This design was run with modified .lib files in place of the original ASAP7 PDK's. Gate delays, capacitances and power were changed (see the excerpt below), so these are not the results of the original ASAP7. The PDK's .lef, .gds and wire RC files are unchanged.

===== config.mk =====
export PLATFORM = asap7
export DESIGN_NAME = regfile_sb
export DESIGN_NICKNAME = d
export VERILOG_FILES = /design/src/rtl/regfile_sb.sv
export SDC_FILE = /design/constraint.sdc
export NUM_CORES = 2
export LEC_CHECK = 0
export BC_NLDM_LIB_FILES = /design/modified/asap7sc7p5t_AO_RVT_FF_nldm_211120.lib /design/modified/asap7sc7p5t_INVBUF_RVT_FF_nldm_220122.lib /design/modified/asap7sc7p5t_OA_RVT_FF_nldm_211120.lib /design/modified/asap7sc7p5t_SIMPLE_RVT_FF_nldm_211120.lib /design/modified/asap7sc7p5t_SEQ_RVT_FF_nldm_220123.lib
export BUFFER_PORTS_ARGS = -buffer_cell BUFx2_ASAP7_75t_R
export CORE_ASPECT_RATIO = 1.5
export CORE_UTILIZATION = 45
export CORNER = BC
export CTS_CLUSTER_DIAMETER = 40
export DETAILED_ROUTE_END_ITERATION = 8
export MAX_ROUTING_LAYER = M5
export SKIP_CTS_REPAIR_TIMING = 1
export SLEW_MARGIN = 10
export SYNTH_ARGS = -nofsm -noshare
export SYNTH_HDL_FRONTEND = slang
export SYNTH_SLANG_ARGS = --single-unit

===== constraint.sdc =====
# times in ps, capacitances in fF
create_clock -name clk -period 219 [get_ports clk]
set_clock_uncertainty 15 [all_clocks]
set_input_delay 21.9 -clock clk [delete_from_list [all_inputs] [get_ports clk]]
set_output_delay 21.9 -clock clk [all_outputs]
set_load 1 [all_outputs]

===== src/rtl/regfile_sb.sv =====
// regfile_sb: three-port register file with a pending-write scoreboard.
// Two combinational read ports feed the ALU operands, one synchronous write
// port retires results. Registers with an outstanding multi-cycle producer
// are marked pending. Stall is raised when an operand or a new destination
// is still awaiting its write.
module regfile_sb #(
  parameter int WIDTH = 32,
  parameter int AW    = 5
) (
  input  logic                 clk,
  input  logic                 reset,
  input  logic [AW-1:0]        A1,
  input  logic [AW-1:0]        A2,
  output logic [WIDTH-1:0]     RD1,
  output logic [WIDTH-1:0]     RD2,
  input  logic                 WE3,
  input  logic [AW-1:0]        A3,
  input  logic [WIDTH-1:0]     WD3,
  input  logic                 Issue,
  input  logic [AW-1:0]        IssueDst,
  output logic                 Stall,
  output logic [(2**AW)-1:0]   Pending
);

  localparam int NREG = 2**AW;

  logic [WIDTH-1:0] regs_q [NREG];
  logic [NREG-1:0]  pending_q;
  logic [NREG-1:0]  pending_d;

  logic wr_en;
  logic hit_a1;
  logic hit_a2;
  logic hit_dst;
  logic set_en;

  // A write to register 0 never lands anywhere.
  assign wr_en = WE3 && (A3 != '0);

  // Combinational reads: register 0 reads as zero, a same-cycle write bypasses the array.
  always_comb begin
    RD1 = '0;
    if (A1 != '0) begin
      if (WE3 && (A3 == A1)) RD1 = WD3;
      else                   RD1 = regs_q[A1];
    end
    RD2 = '0;
    if (A2 != '0) begin
      if (WE3 && (A3 == A2)) RD2 = WD3;
      else                   RD2 = regs_q[A2];
    end
  end

  // Hazard detection: a pending register is fine if its write is arriving this cycle.
  always_comb begin
    hit_a1  = (A1 != '0) && pending_q[A1] && !(WE3 && (A3 == A1));
    hit_a2  = (A2 != '0) && pending_q[A2] && !(WE3 && (A3 == A2));
    hit_dst = Issue && (IssueDst != '0) && pending_q[IssueDst] &&
              !(WE3 && (A3 == IssueDst));
    Stall   = hit_a1 || hit_a2 || hit_dst;
  end

  // An issue only claims its destination when nothing is stalling it.
  assign set_en = Issue && !Stall && (IssueDst != '0);

  // Scoreboard next state: clear on retire first, then set so a new producer wins.
  always_comb begin
    pending_d = pending_q;
    if (wr_en)  pending_d[A3]       = 1'b0;
    if (set_en) pending_d[IssueDst] = 1'b1;
    pending_d[0] = 1'b0;
  end

  // Scoreboard state, cleared by reset ahead of any issue or retire.
  always_ff @(posedge clk) begin
    if (reset) pending_q <= '0;
    else       pending_q <= pending_d;
  end

  // Register array; reset clears every entry and overrides a concurrent write.
  always_ff @(posedge clk) begin
    if (reset) begin
      for (int i = 0; i < NREG; i++) regs_q[i] <= '0;
    end else if (wr_en) begin
      regs_q[A3] <= WD3;
    end
  end

  assign Pending = pending_q;

endmodule


===== asap7_excerpts/config.mk =====
# Excerpt of asap7/config.mk
# The design's config.mk overrides what is set with ?=.
export DONT_USE_CELLS          = *x1p*_ASAP7* *xp*_ASAP7*
export DONT_USE_CELLS          += SDF* ICG*
export PLACE_DENSITY ?= 0.60
export MIN_ROUTING_LAYER       ?= M2
export MIN_CLK_ROUTING_LAYER   ?= M4
export MAX_ROUTING_LAYER       ?= M7

===== asap7_excerpts/tech.lef =====
# Excerpt of asap7/lef/asap7_tech_1x_201209.lef
LAYER M1
  TYPE ROUTING ;
  DIRECTION VERTICAL ;
  PITCH 0.036 ;
  WIDTH 0.018 ;
END M1
LAYER M2
  TYPE ROUTING ;
  DIRECTION HORIZONTAL ;
  WIDTH 0.018 ;
  PITCH 0.045 0.036 ;
END M2
LAYER M3
  TYPE ROUTING ;
  DIRECTION VERTICAL ;
  PITCH 0.036 ;
  WIDTH 0.018 ;
END M3
LAYER M4
  TYPE ROUTING ;
  DIRECTION HORIZONTAL ;
  PITCH 0.048 ;
  WIDTH 0.024 ;
END M4
LAYER M5
  TYPE ROUTING ;
  DIRECTION VERTICAL ;
  PITCH 0.048 ;
  WIDTH 0.024 ;
END M5
LAYER M6
  TYPE ROUTING ;
  DIRECTION HORIZONTAL ;
  PITCH 0.064 ;
  WIDTH 0.032 ;
END M6
LAYER M7
  TYPE ROUTING ;
  DIRECTION VERTICAL ;
  PITCH 0.064 ;
  WIDTH 0.032 ;
  TYPE ROUTING ;
  DIRECTION VERTICAL ;
END M7
# Excerpt of asap7/lef/asap7sc7p5t_28_R_1x_220121a.lef
SITE asap7sc7p5t
  CLASS CORE ;
  SIZE 0.054 BY 0.270 ;
END asap7sc7p5t

===== asap7_excerpts/setRC.tcl =====
# Excerpt of asap7/setRC.tcl
# kohm/um and fF/um, for estimates until the routed wires are extracted.
set_layer_rc -layer M2 -resistance 4.62311E-02 -capacitance 1.84542E-01
set_layer_rc -layer M3 -resistance 3.63251E-02 -capacitance 1.53955E-01
set_layer_rc -layer M4 -resistance 2.03083E-02 -capacitance 1.89434E-01
set_layer_rc -layer M5 -resistance 1.93005E-02 -capacitance 1.71593E-01
set_layer_rc -layer M6 -resistance 1.18619E-02 -capacitance 1.76146E-01
set_layer_rc -layer M7 -resistance 1.25311E-02 -capacitance 1.47030E-01
set_wire_rc -signal -resistance 3.23151E-02 -capacitance 1.73323E-01
set_wire_rc -clock -resistance 5.13971E-02 -capacitance 1.44549E-01

===== asap7_excerpts/modified/cells.lib =====
/* Modified .lib (not the original ASAP7 values) */
/* Excerpt of the modified library that the flow read. Cells: for some kinds of gate, the type with
   the most total area after synthesis. It also covers part of the worst setup path after synthesis.
   Delay tables are given for some arcs of that path, cut to the rows and columns near its slews and
   loads. Where several tables fit an arc's edges, the slowest sets its delay; tables that set no
   delay on this path are left out. Further tables are examples, with their first few index points
   only. Units and nominal conditions, the same in each file, are given once. Other cells,
   attributes and tables are omitted. */
/* /design/modified/asap7sc7p5t_AO_RVT_FF_nldm_211120.lib (modified) */
library (asap7sc7p5t_AO_RVT_FF_nldm_211120) {
  delay_model : table_lookup;
  capacitive_load_unit (1,ff);
  leakage_power_unit : "1pW";
  time_unit : "1ps";
  voltage_unit : "1V";
  input_threshold_pct_fall : 50;
  input_threshold_pct_rise : 50;
  nom_voltage : 0.77;
  output_threshold_pct_fall : 50;
  output_threshold_pct_rise : 50;
  slew_lower_threshold_pct_fall : 10;
  slew_lower_threshold_pct_rise : 10;
  slew_upper_threshold_pct_fall : 90;
  slew_upper_threshold_pct_rise : 90;
  lu_table_template (delay_template_7x7_x1) {
    variable_1 : input_net_transition;
    variable_2 : total_output_net_capacitance;
  }
  cell (AO21x1_ASAP7_75t_R) {
    area : 0.08748;
    pin (Y) {
      direction : output;
      function : "(A1 * A2) + (B)";
      max_capacitance : 46.08;
      timing () {
        related_pin : "B";
        timing_sense : positive_unate;
        timing_type : combinational;
        when : "(!A1 * A2)";
        cell_fall (delay_template_7x7_x1) {
          index_1 ("5, 10");
          index_2 ("0.72, 1.44");
          values ( \
            "11.2394, 12.8767", \
            "12.0755, 13.7141" \
          );
        }
      }
    }
    pin (A1) {
      direction : input;
      capacitance : 0.440206;
      rise_capacitance : 0.440206;
      fall_capacitance : 0.434234;
    }
    pin (A2) {
      direction : input;
      capacitance : 0.450263;
      rise_capacitance : 0.450263;
      fall_capacitance : 0.450141;
    }
    pin (B) {
      direction : input;
      capacitance : 0.450469;
      rise_capacitance : 0.445041;
      fall_capacitance : 0.450469;
    }
  }
  cell (AO32x1_ASAP7_75t_R) {
    area : 0.11664;
    leakage_power () {
      value : 66.4604;
    }
    pin (Y) {
      direction : output;
      function : "(A1 * A2 * A3) + (B1 * B2)";
      max_capacitance : 46.08;
    }
    pin (A1) {
      direction : input;
      capacitance : 0.394712;
      rise_capacitance : 0.391233;
      fall_capacitance : 0.394712;
    }
    pin (A2) {
      direction : input;
      capacitance : 0.333513;
      rise_capacitance : 0.333513;
      fall_capacitance : 0.331135;
    }
    pin (A3) {
      direction : input;
      capacitance : 0.367388;
      rise_capacitance : 0.367388;
      fall_capacitance : 0.364821;
    }
    pin (B1) {
      direction : input;
      capacitance : 0.344995;
      rise_capacitance : 0.344463;
      fall_capacitance : 0.344995;
    }
    pin (B2) {
      direction : input;
      capacitance : 0.314593;
      rise_capacitance : 0.314593;
      fall_capacitance : 0.310948;
    }
  }
}
/* /design/modified/asap7sc7p5t_INVBUF_RVT_FF_nldm_220122.lib (modified) */
library (asap7sc7p5t_INVBUF_RVT_FF_nldm_211120) {
  lu_table_template (delay_template_7x7_x1) {
    variable_1 : input_net_transition;
    variable_2 : total_output_net_capacitance;
  }
  power_lut_template (power_template_7x7_x1) {
    variable_1 : input_transition_time;
    variable_2 : total_output_net_capacitance;
  }
  cell (BUFx2_ASAP7_75t_R) {
    area : 0.0729;
    leakage_power () {
      value : 97.416;
    }
    pin (Y) {
      direction : output;
      function : "A";
      max_capacitance : 92.16;
      timing () {
        related_pin : "A";
        timing_sense : positive_unate;
        timing_type : combinational;
        cell_fall (delay_template_7x7_x1) {
          index_1 ("5, 10");
          index_2 ("1.44, 2.88, 5.76");
          values ( \
            "11.2519, 13.1086, 16.3136", \
            "12.6277, 14.4859, 17.6663" \
          );
        }
      }
      internal_power () {
        related_pin : "A";
        rise_power (power_template_7x7_x1) {
          index_1 ("5, 10");
          index_2 ("1.44, 2.88");
          values ( \
            "0.265862, 0.277995", \
            "0.257904, 0.268469" \
          );
        }
      }
    }
    pin (A) {
      direction : input;
      capacitance : 0.398159;
      rise_capacitance : 0.398159;
      fall_capacitance : 0.397927;
    }
  }
  cell (BUFx3_ASAP7_75t_R) {
    area : 0.08748;
    pin (Y) {
      direction : output;
      function : "A";
      max_capacitance : 92.16;
      timing () {
        related_pin : "A";
        timing_sense : positive_unate;
        timing_type : combinational;
        cell_rise (delay_template_7x7_x1) {
          index_1 ("5, 10, 20");
          index_2 ("2.88, 5.76, 11.52");
          values ( \
            "11.1474, 13.5815, 18.0459", \
            "12.4132, 14.8381, 19.2961", \
            "14.6958, 17.1313, 21.5531" \
          );
        }
      }
    }
    pin (A) {
      direction : input;
      capacitance : 0.478524;
      rise_capacitance : 0.478423;
      fall_capacitance : 0.478524;
    }
  }
  cell (BUFx6f_ASAP7_75t_R) {
    area : 0.1458;
    pin (Y) {
      direction : output;
      function : "A";
      max_capacitance : 184.32;
      timing () {
        related_pin : "A";
        timing_sense : positive_unate;
        timing_type : combinational;
        cell_rise (delay_template_7x7_x1) {
          index_1 ("5, 10");
          index_2 ("2.88, 5.76, 11.52, 23.04");
          values ( \
            "9.39086, 10.8178, 13.2853, 17.8172", \
            "10.7144, 12.1341, 14.5801, 19.1103" \
          );
        }
      }
    }
    pin (A) {
      direction : input;
      capacitance : 0.91988;
      rise_capacitance : 0.91988;
      fall_capacitance : 0.917438;
    }
  }
  cell (INVx1_ASAP7_75t_R) {
    area : 0.04374;
    leakage_power () {
      value : 45.6627;
    }
    pin (Y) {
      direction : output;
      function : "!A";
      max_capacitance : 46.08;
      timing () {
        related_pin : "A";
        timing_sense : negative_unate;
        timing_type : combinational;
        cell_rise (delay_template_7x7_x1) {
          index_1 ("5, 10");
          index_2 ("0.72, 1.44");
          values ( \
            "4.63325, 6.39499", \
            "5.95176, 7.89517" \
          );
        }
      }
    }
    pin (A) {
      direction : input;
      capacitance : 0.622182;
      rise_capacitance : 0.622147;
      fall_capacitance : 0.622182;
    }
  }
}
/* /design/modified/asap7sc7p5t_OA_RVT_FF_nldm_211120.lib (modified) */
library (asap7sc7p5t_OA_RVT_FF_nldm_211120) {
  lu_table_template (delay_template_7x7_x1) {
    variable_1 : input_net_transition;
    variable_2 : total_output_net_capacitance;
  }
  power_lut_template (power_template_7x7_x1) {
    variable_1 : input_transition_time;
    variable_2 : total_output_net_capacitance;
  }
  cell (OA211x2_ASAP7_75t_R) {
    area : 0.11664;
    leakage_power () {
      value : 105.475;
    }
    pin (Y) {
      direction : output;
      function : "(A1 * B * C) + (A2 * B * C)";
      max_capacitance : 92.16;
      timing () {
        related_pin : "A2";
        timing_sense : positive_unate;
        timing_type : combinational;
        cell_fall (delay_template_7x7_x1) {
          index_1 ("5, 10");
          index_2 ("1.44, 2.88");
          values ( \
            "20.9262, 23.5556", \
            "22.1441, 24.763" \
          );
        }
      }
      internal_power () {
        related_pin : "C";
        when : "(!A1 * A2 * B)";
        rise_power (power_template_7x7_x1) {
          index_1 ("5, 10, 20");
          index_2 ("1.44, 2.88, 5.76");
          values ( \
            "0.307176, 0.315206, 0.327566", \
            "0.304328, 0.312086, 0.324552", \
            "0.300792, 0.307346, 0.311169" \
          );
        }
      }
    }
    pin (A1) {
      direction : input;
      capacitance : 0.395051;
      rise_capacitance : 0.391746;
      fall_capacitance : 0.395051;
    }
    pin (A2) {
      direction : input;
      capacitance : 0.416406;
      rise_capacitance : 0.416149;
      fall_capacitance : 0.416406;
    }
    pin (B) {
      direction : input;
      capacitance : 0.319022;
      rise_capacitance : 0.319022;
      fall_capacitance : 0.314112;
    }
    pin (C) {
      direction : input;
      capacitance : 0.326501;
      rise_capacitance : 0.326501;
      fall_capacitance : 0.320574;
    }
  }
}
/* /design/modified/asap7sc7p5t_SIMPLE_RVT_FF_nldm_211120.lib (modified) */
library (asap7sc7p5t_SIMPLE_RVT_FF_nldm_250407) {
  lu_table_template (delay_template_7x7) {
    variable_1 : input_net_transition;
    variable_2 : total_output_net_capacitance;
  }
  cell (AND3x1_ASAP7_75t_R) {
    area : 0.08748;
    cell_leakage_power : 60.6134;
    leakage_power () {
      value : 60.6134;
    }
    pin (Y) {
      direction : output;
      function : "(A * B * C)";
      max_capacitance : 46.08;
      timing () {
        related_pin : "A";
        timing_sense : positive_unate;
        timing_type : combinational;
        cell_rise (delay_template_7x7) {
          index_1 ("5, 10, 20");
          index_2 ("0.72, 1.44");
          values ( \
            "13.7896, 16.0307", \
            "14.8889, 17.1176", \
            "17.0681, 19.3085" \
          );
        }
      }
    }
    pin (A) {
      direction : input;
      capacitance : 0.607589;
      rise_capacitance : 0.606752;
      fall_capacitance : 0.607589;
    }
    pin (B) {
      direction : input;
      capacitance : 0.569576;
      rise_capacitance : 0.569576;
      fall_capacitance : 0.559187;
    }
    pin (C) {
      direction : input;
      capacitance : 0.600238;
      rise_capacitance : 0.600238;
      fall_capacitance : 0.589135;
    }
  }
  cell (NAND2x1_ASAP7_75t_R) {
    area : 0.08748;
    cell_leakage_power : 63.5298;
    leakage_power () {
      value : 63.5298;
    }
    pin (Y) {
      direction : output;
      function : "(!A) + (!B)";
      max_capacitance : 46.08;
      timing () {
        related_pin : "B";
        timing_sense : negative_unate;
        timing_type : combinational;
        cell_fall (delay_template_7x7) {
          index_1 ("10, 20");
          index_2 ("0.72, 1.44, 2.88");
          values ( \
            "5.65529, 7.32263, 10.0704", \
            "6.84909, 9.06239, 12.5797" \
          );
        }
      }
    }
    pin (A) {
      direction : input;
      capacitance : 0.992662;
      rise_capacitance : 0.992662;
      fall_capacitance : 0.961685;
    }
    pin (B) {
      direction : input;
      capacitance : 0.994106;
      rise_capacitance : 0.992625;
      fall_capacitance : 0.994106;
    }
  }
  cell (NOR2x1_ASAP7_75t_R) {
    area : 0.08748;
    cell_leakage_power : 62.3871;
    leakage_power () {
      value : 62.3871;
    }
    pin (Y) {
      direction : output;
      function : "(!A * !B)";
      max_capacitance : 46.08;
      timing () {
        related_pin : "A";
        timing_sense : negative_unate;
        timing_type : combinational;
        cell_rise (delay_template_7x7) {
          index_1 ("5, 10, 20");
          index_2 ("0.72, 1.44");
          values ( \
            "8.9924, 11.496", \
            "10.6076, 13.1912", \
            "12.6886, 15.7689" \
          );
        }
      }
    }
    pin (A) {
      direction : input;
      capacitance : 0.860658;
      rise_capacitance : 0.831673;
      fall_capacitance : 0.860658;
    }
    pin (B) {
      direction : input;
      capacitance : 0.87231;
      rise_capacitance : 0.87231;
      fall_capacitance : 0.870762;
    }
  }
  cell (OR3x1_ASAP7_75t_R) {
    area : 0.08748;
    cell_leakage_power : 72.0786;
    leakage_power () {
      value : 72.0786;
    }
    pin (Y) {
      direction : output;
      function : "(A) + (B) + (C)";
      max_capacitance : 46.08;
      timing () {
        related_pin : "A";
        timing_sense : positive_unate;
        timing_type : combinational;
        cell_rise (delay_template_7x7) {
          index_1 ("5, 10, 20");
          index_2 ("0.72, 1.44, 2.88");
          values ( \
            "7.08973, 8.56693, 11.3357", \
            "8.08846, 9.56753, 12.3416", \
            "9.45266, 10.953, 13.7651" \
          );
        }
      }
    }
    pin (A) {
      direction : input;
      capacitance : 0.568715;
      rise_capacitance : 0.568715;
      fall_capacitance : 0.567646;
    }
    pin (B) {
      direction : input;
      capacitance : 0.533473;
      rise_capacitance : 0.52327;
      fall_capacitance : 0.533473;
    }
    pin (C) {
      direction : input;
      capacitance : 0.562253;
      rise_capacitance : 0.550852;
      fall_capacitance : 0.562253;
    }
  }
  cell (TIELOx1_ASAP7_75t_R) {
    area : 0.04374;
    cell_leakage_power : 0.930182;
    leakage_power () {
      value : 0.930182;
    }
    pin (L) {
      direction : output;
      function : "0";
    }
  }
  cell (XNOR2x2_ASAP7_75t_R) {
    area : 0.16038;
    cell_leakage_power : 129.667;
    leakage_power () {
      value : 129.667;
    }
    pin (Y) {
      direction : output;
      function : "(A * B) + (!A * !B)";
      max_capacitance : 92.16;
      timing () {
        related_pin : "A";
        timing_sense : non_unate;
        timing_type : combinational;
        cell_rise (delay_template_7x7) {
          index_1 ("5, 10, 20");
          index_2 ("1.44, 2.88, 5.76");
          values ( \
            "26.9559, 29.9035, 35.1955", \
            "28.4579, 31.4125, 36.6993", \
            "31.0868, 34.0376, 39.338" \
          );
        }
      }
    }
    pin (A) {
      direction : input;
      capacitance : 0.833325;
      rise_capacitance : 0.828389;
      fall_capacitance : 0.833325;
    }
    pin (B) {
      direction : input;
      capacitance : 0.781042;
      rise_capacitance : 0.781042;
      fall_capacitance : 0.707027;
    }
  }
}
/* /design/modified/asap7sc7p5t_SEQ_RVT_FF_nldm_220123.lib (modified) */
library (asap7sc7p5t_SEQ_RVT_FF_nldm_220123) {
  lu_table_template (delay_template_7x7) {
    variable_1 : input_net_transition;
    variable_2 : total_output_net_capacitance;
  }
  power_lut_template (passive_power_template_7x1) {
    variable_1 : input_transition_time;
  }
  cell (DFFHQNx1_ASAP7_75t_R) {
    area : 0.2916;
    leakage_power () {
      value : 186.866;
    }
    pin (QN) {
      direction : output;
      function : "IQN";
      max_capacitance : 46.08;
      timing () {
        related_pin : "CLK";
        timing_sense : non_unate;
        timing_type : rising_edge;
        cell_rise (delay_template_7x7) {
          index_1 ("5, 10");
          index_2 ("0.72, 1.44");
          values ( \
            "37.1304, 40.7948", \
            "38.8606, 42.4812" \
          );
        }
      }
    }
    pin (CLK) {
      direction : input;
      capacitance : 0.54289;
      rise_capacitance : 0.538147;
      fall_capacitance : 0.54289;
      internal_power () {
        when : "(!D * !QN)";
        fall_power (passive_power_template_7x1) {
          index_1 ("5, 10, 20");
          values ( \
            "1.10951, 1.10055, 1.09258" \
          );
        }
      }
    }
    pin (D) {
      direction : input;
      capacitance : 0.646204;
      rise_capacitance : 0.646204;
      fall_capacitance : 0.644026;
    }
    ff (IQN,IQNN) {
      clocked_on : "CLK";
      next_state : "!D";
    }
  }
}

The following results are with the modified .lib, not the original.
* Use of the excerpt's cells after synthesis
** Instances and area
- DFFHQNx1 :: number 1023, total area 298.307 µm²
- OA211x2 :: number 992, total area 115.707 µm²
- BUFx2 :: number 1431, total area 104.320 µm²
- NAND2x1 :: number 954, total area 83.456 µm²
- AO32x1 :: number 698, total area 81.415 µm²
- INVx1 :: number 1006, total area 44.002 µm²
- OR3x1 :: number 305, total area 26.681 µm²
- AO21x1 :: number 178, total area 15.571 µm²
- AND3x1 :: number 157, total area 13.734 µm²
- BUFx3 :: number 68, total area 5.949 µm²
- NOR2x1 :: number 56, total area 4.899 µm²
- BUFx6f :: number 12, total area 1.750 µm²
- XNOR2x2 :: number 5, total area 0.802 µm²
- TIELOx1 :: number 1, total area 0.044 µm²
- other types (23) :: number 988, total area 113.884 µm²
- all cells :: number 7874, total area 910.521 µm²

* Slew, load and delay along the worst setup path after synthesis
No wires, ideal clock.
** Start of the path
- Path kind :: input to output
- Arrival at the input port :: 21.9 ps
** Arc by arc
- BUFx6f :: timing arc A -> Y, edges rise -> rise, input transition 0.0 ps, output load 2.87 fF, arc delay 8.1 ps
- BUFx6f :: timing arc A -> Y, edges rise -> rise, input transition 5.2 ps, output load 7.00 fF, arc delay 11.4 ps
- BUFx6f :: timing arc A -> Y, edges rise -> rise, input transition 8.7 ps, output load 6.67 fF, arc delay 12.2 ps
- BUFx3 :: timing arc A -> Y, edges rise -> rise, input transition 8.4 ps, output load 4.80 fF, arc delay 13.6 ps
- BUFx3 :: timing arc A -> Y, edges rise -> rise, input transition 10.8 ps, output load 7.91 fF, arc delay 16.7 ps
- NAND2x1 :: timing arc B -> Y, edges rise -> fall, input transition 15.9 ps, output load 0.31 fF, arc delay 5.2 ps
- OA211x2 :: timing arc B -> Y, edges fall -> fall, input transition 6.3 ps, output load 0.45 fF, arc delay 22.6 ps
- AO21x1 :: timing arc B -> Y, edges fall -> fall, input transition 8.2 ps, output load 0.35 fF, arc delay 10.9 ps
- AO221x1 :: timing arc A2 -> Y, edges fall -> fall, input transition 4.1 ps, output load 0.45 fF, arc delay 15.0 ps
- AO21x1 :: timing arc A2 -> Y, edges fall -> fall, input transition 5.6 ps, output load 0.42 fF, arc delay 9.6 ps
- OA211x2 :: timing arc A2 -> Y, edges fall -> fall, input transition 4.4 ps, output load 0.40 fF, arc delay 18.9 ps
- BUFx2 :: timing arc A -> Y, edges fall -> fall, input transition 8.1 ps, output load 1.00 fF, arc delay 11.5 ps
** At the end point
- Arrival time :: 177.5 ps
- Required time :: 182.1 ps
- Path slack :: 4.6 ps

The following results are with the modified .lib, not the original.
==> impl_results.md <==
- Crit path DAT: ~250 ps
- # DRC: 0
- Outcome: finished with violations
- #FFs+latches synth: approximately 1.0k
- Final worst slack: -71.5 ps
- Syn Nets: 7930
- Top cell type's share of synthesized area: 0.328
- Slowest cell on crit path: DFFHQNx1
- Post-DP Area: approximately 900 sq um
- Buffers and inverters on the worst path: 1
- Worst hold path type: input pin to flop
- R2R Path Start: Pending[11]
- Fin. max-slew vios: 0
- # rows: 203
- Core ar.: ~2000 sq um
- M3 routed WL: roughly 17000 um
- R2R depth: 10
- Failing checks: negative setup slack
- H-tree levels: 3
- CP dominant cell by count: OA211x2
- Worst-path clk slew: around 18 ps
- Proportion of layout cells with a drive suffix above 1: 0.359
- Number of max-cap violations: 0
- Ys Warns: 1
- Worst slew margin: 0.294
- Synth async-reset ratio: 0
- PnR Total Power: about 22 mW
- DRT Pass-1 Iters: 6
- Netlist area before placement: roughly 900 sq um
- Worst Hold Path Cells: 5
- Top cells by count, synth: 1431 x BUFx2, 1023 x DFFHQNx1, 1006 x INVx1
- Pwr Density: 22900 nW/um^2
- Final number of setup-violating endpoints: 66
- Diodes inserted: 0
- Count leader, synth: BUFx2
- Highest metal used: M5
- Drt first-iter violations: approximately 2.6k
- Total track usage: 0.213
- FMAX: 3440 MHz
- Worst Hold Path EP: regs_q[9][20]
- Slew at the pin closest to its max-slew limit: ~230 ps
- Port Buffers: ~150
- Die Width: slightly below 40 um
- Die H: 57.1 um
- Clk Latency, worst-skew pair: 65 ps
- Inst Count DP: slightly below 8k
- Largest net degree at the start of global routing: between 50 and 60
- Cell accounting for the most synthesized area: DFFHQNx1
- Total die area: approximately 2200 sq um
- Routed vias/inst: around 9.6
- CTS Sinks: 1023
- CTS Buf Count: 69
- GRT overflow: 0
- Worst R2R End: Pending[12]
- Fill count: just over 10k
- Clk root buf: BUFx16f
- Mapped Avg Cell Area: ~0.12 sq um
- RD Place Congestion: 0.702
- P_leak: slightly above 700 nW
- CP Capture Type: output pin
- Worst setup SP type: flop
- Final TNS setup: -3701 ps
- Final instance area: 958 sq um
- Peak VDD IR: 15.5 mV
- CTS Buffer Depth: 3
- First-pass GRT wire length: about 43000 um
- Synth cell types: 37
- RSZ-0062 raised after global routing: true
- WL per Instance: between 3 and 4 um
- Ports: 153
- CTS tree: done
- Worst path required time: 182 ps
- Finished Layout Cells: between 8k and 9k
- Worst-path cell chain: NAND2x1 > OA211x2 > OR3x1 > AND3x1 > OR4x1 > OA211x2 > OA21x2 > BUFx3
- Routed Antenna Nets: 0
- Post-Syn Instances: between 7k and 8k
- Period utilization: 1.33
- DPL Wire Length: roughly 22000 um
- Vias in the first global route: between 60k and 70k
- Seq/Total Area, Yosys: 0.328
- Ys flop type: DFFHQNx1
- Vias: between 70k and 80k
- Hold Violations, Final: 0
- Hold_sp: WD3[20]
- Fin nets: between 7k and 8k
- M2 WL: 9810 um
- Routed M4 length: 4210 um
- Critical path type: flop to output pin
- Utilization after layout: 0.477
- Fin crit period: 290 ps
- CP Max Fanout: 3
- Delay-heaviest family, CP: compound AO/OA/AOI/OAI gates
- Post-Route WL: ~32000 um
- Critical Path Max Stage Delay: around 50 ps
- Initial Util: 0.453
- Synthesis-to-layout area growth: 5.24%
- Reg-to-reg slack, setup: -1 ps
- Synth area leaders: DFFHQNx1 33%, OA211x2 13%, BUFx2 11%, NAND2x1 9.2%, AO32x1 8.9%
-- flip-flops by register name, summed over array words and instances (netlist names) --
signal,flops
Pending,31
regs_q,992
-- cell families after synthesis --
family                 after synthesis  share of synthesized area
AO/OA/AOI/OAI                     2655                      0.335
AND/OR/NAND/NOR                   1639                      0.159
XOR/XNOR                             9                    0.00162
flip-flops                        1023                      0.328
other                                1                  0.0000480
buffers and inverters             2547                      0.176
-- layout by cell type (no fill, tap or decap), types with 4 or more instances in the layout --
master	n
AO22x1	205
OR4x1	61
INVx2	22
INVx4	6
DFFHQNx1	1021
AND4x1	12
AO21x1	177
OAI22x1	7
NAND2x1	954
BUFx24	69
AO22x2	11
AO221x1	57
AOI21x1	27
OR2x2	11
INVx1	1002
OA21x2	337
OA211x2	992
AND2x2	73
INVx3	9
AND4x2	5
INVx6	4
BUFx6f	278
AO32x1	698
OAI21x1	137
XNOR2x2	5
BUFx3	610
BUFx2	259
BUFx5	13
OR3x1	305
NOR2x1	55
AND3x1	152
-- stage by stage --
step | worst slack [ps] | hold slack, ps
6_report | -71.5 | 5.24
3_5_place_dp | -43.1 | 21.8
4_1_cts | -82.5 | -61.2
2_1_floorplan | 4.56 | 16.8
3_3_place_gp | -43.7 | 22.0
5_1_grt | -76.2 | 0.508
-- worst max-delay path by stage --
stage / startpoint / end / slack, ps / depth (start not counted)
detailed placement: A1[1] / RD1[5] / -43 / 11
global route: regs_q[19][3] / RD1[3] / -76 / 8
global placement: A1[1] / RD1[5] / -44 / 11
floorplan: A2[1] / RD2[20] / 5 / 12
finish: regs_q[31][19] / RD1[19] / -71 / 8
CTS: regs_q[31][28] / RD2[28] / -83 / 9
-- cell type report --
type / count / area (sq um) / area share
multi-input combinational: 4303 / 452 / 0.472
sequential: 1023 / 298 / 0.311
timing repair buffer: 1151 / 114 / 0.119
inverter: 1008 / 44.2 / 0.0461
clock buffer: 83 / 32.0 / 0.0334
tap: 508 / 14.8 / 0.0155
clock inverter: 39 / 3.19 / 0.00333
tie: 1 / 0.0437 / 0.0000456
-- worst min-delay path, stage by stage --
cell	delay (ps)
BUFx2	9
BUFx2	10
BUFx2	11
BUFx2	25
AO32x1	18
-- report_power, final --
group | total (mW) | internal [mW] | switching [mW]
sequential | 10.9 | 10.9 | 0.0376
combinational | 2.97 | 1.52 | 1.45
clock | 8.04 | 5.30 | 2.75
total | 21.9 | 17.7 | 4.23
-- layer usage --
layer,track usage,up-vias
M1,-,26500
M2,0.353,43300
M3,0.377,7163
M4,0.0274,703
M5,0.0296,0
M6,-,0
M7,-,-
No activity file was read; power rests on OpenSTA's default activity.
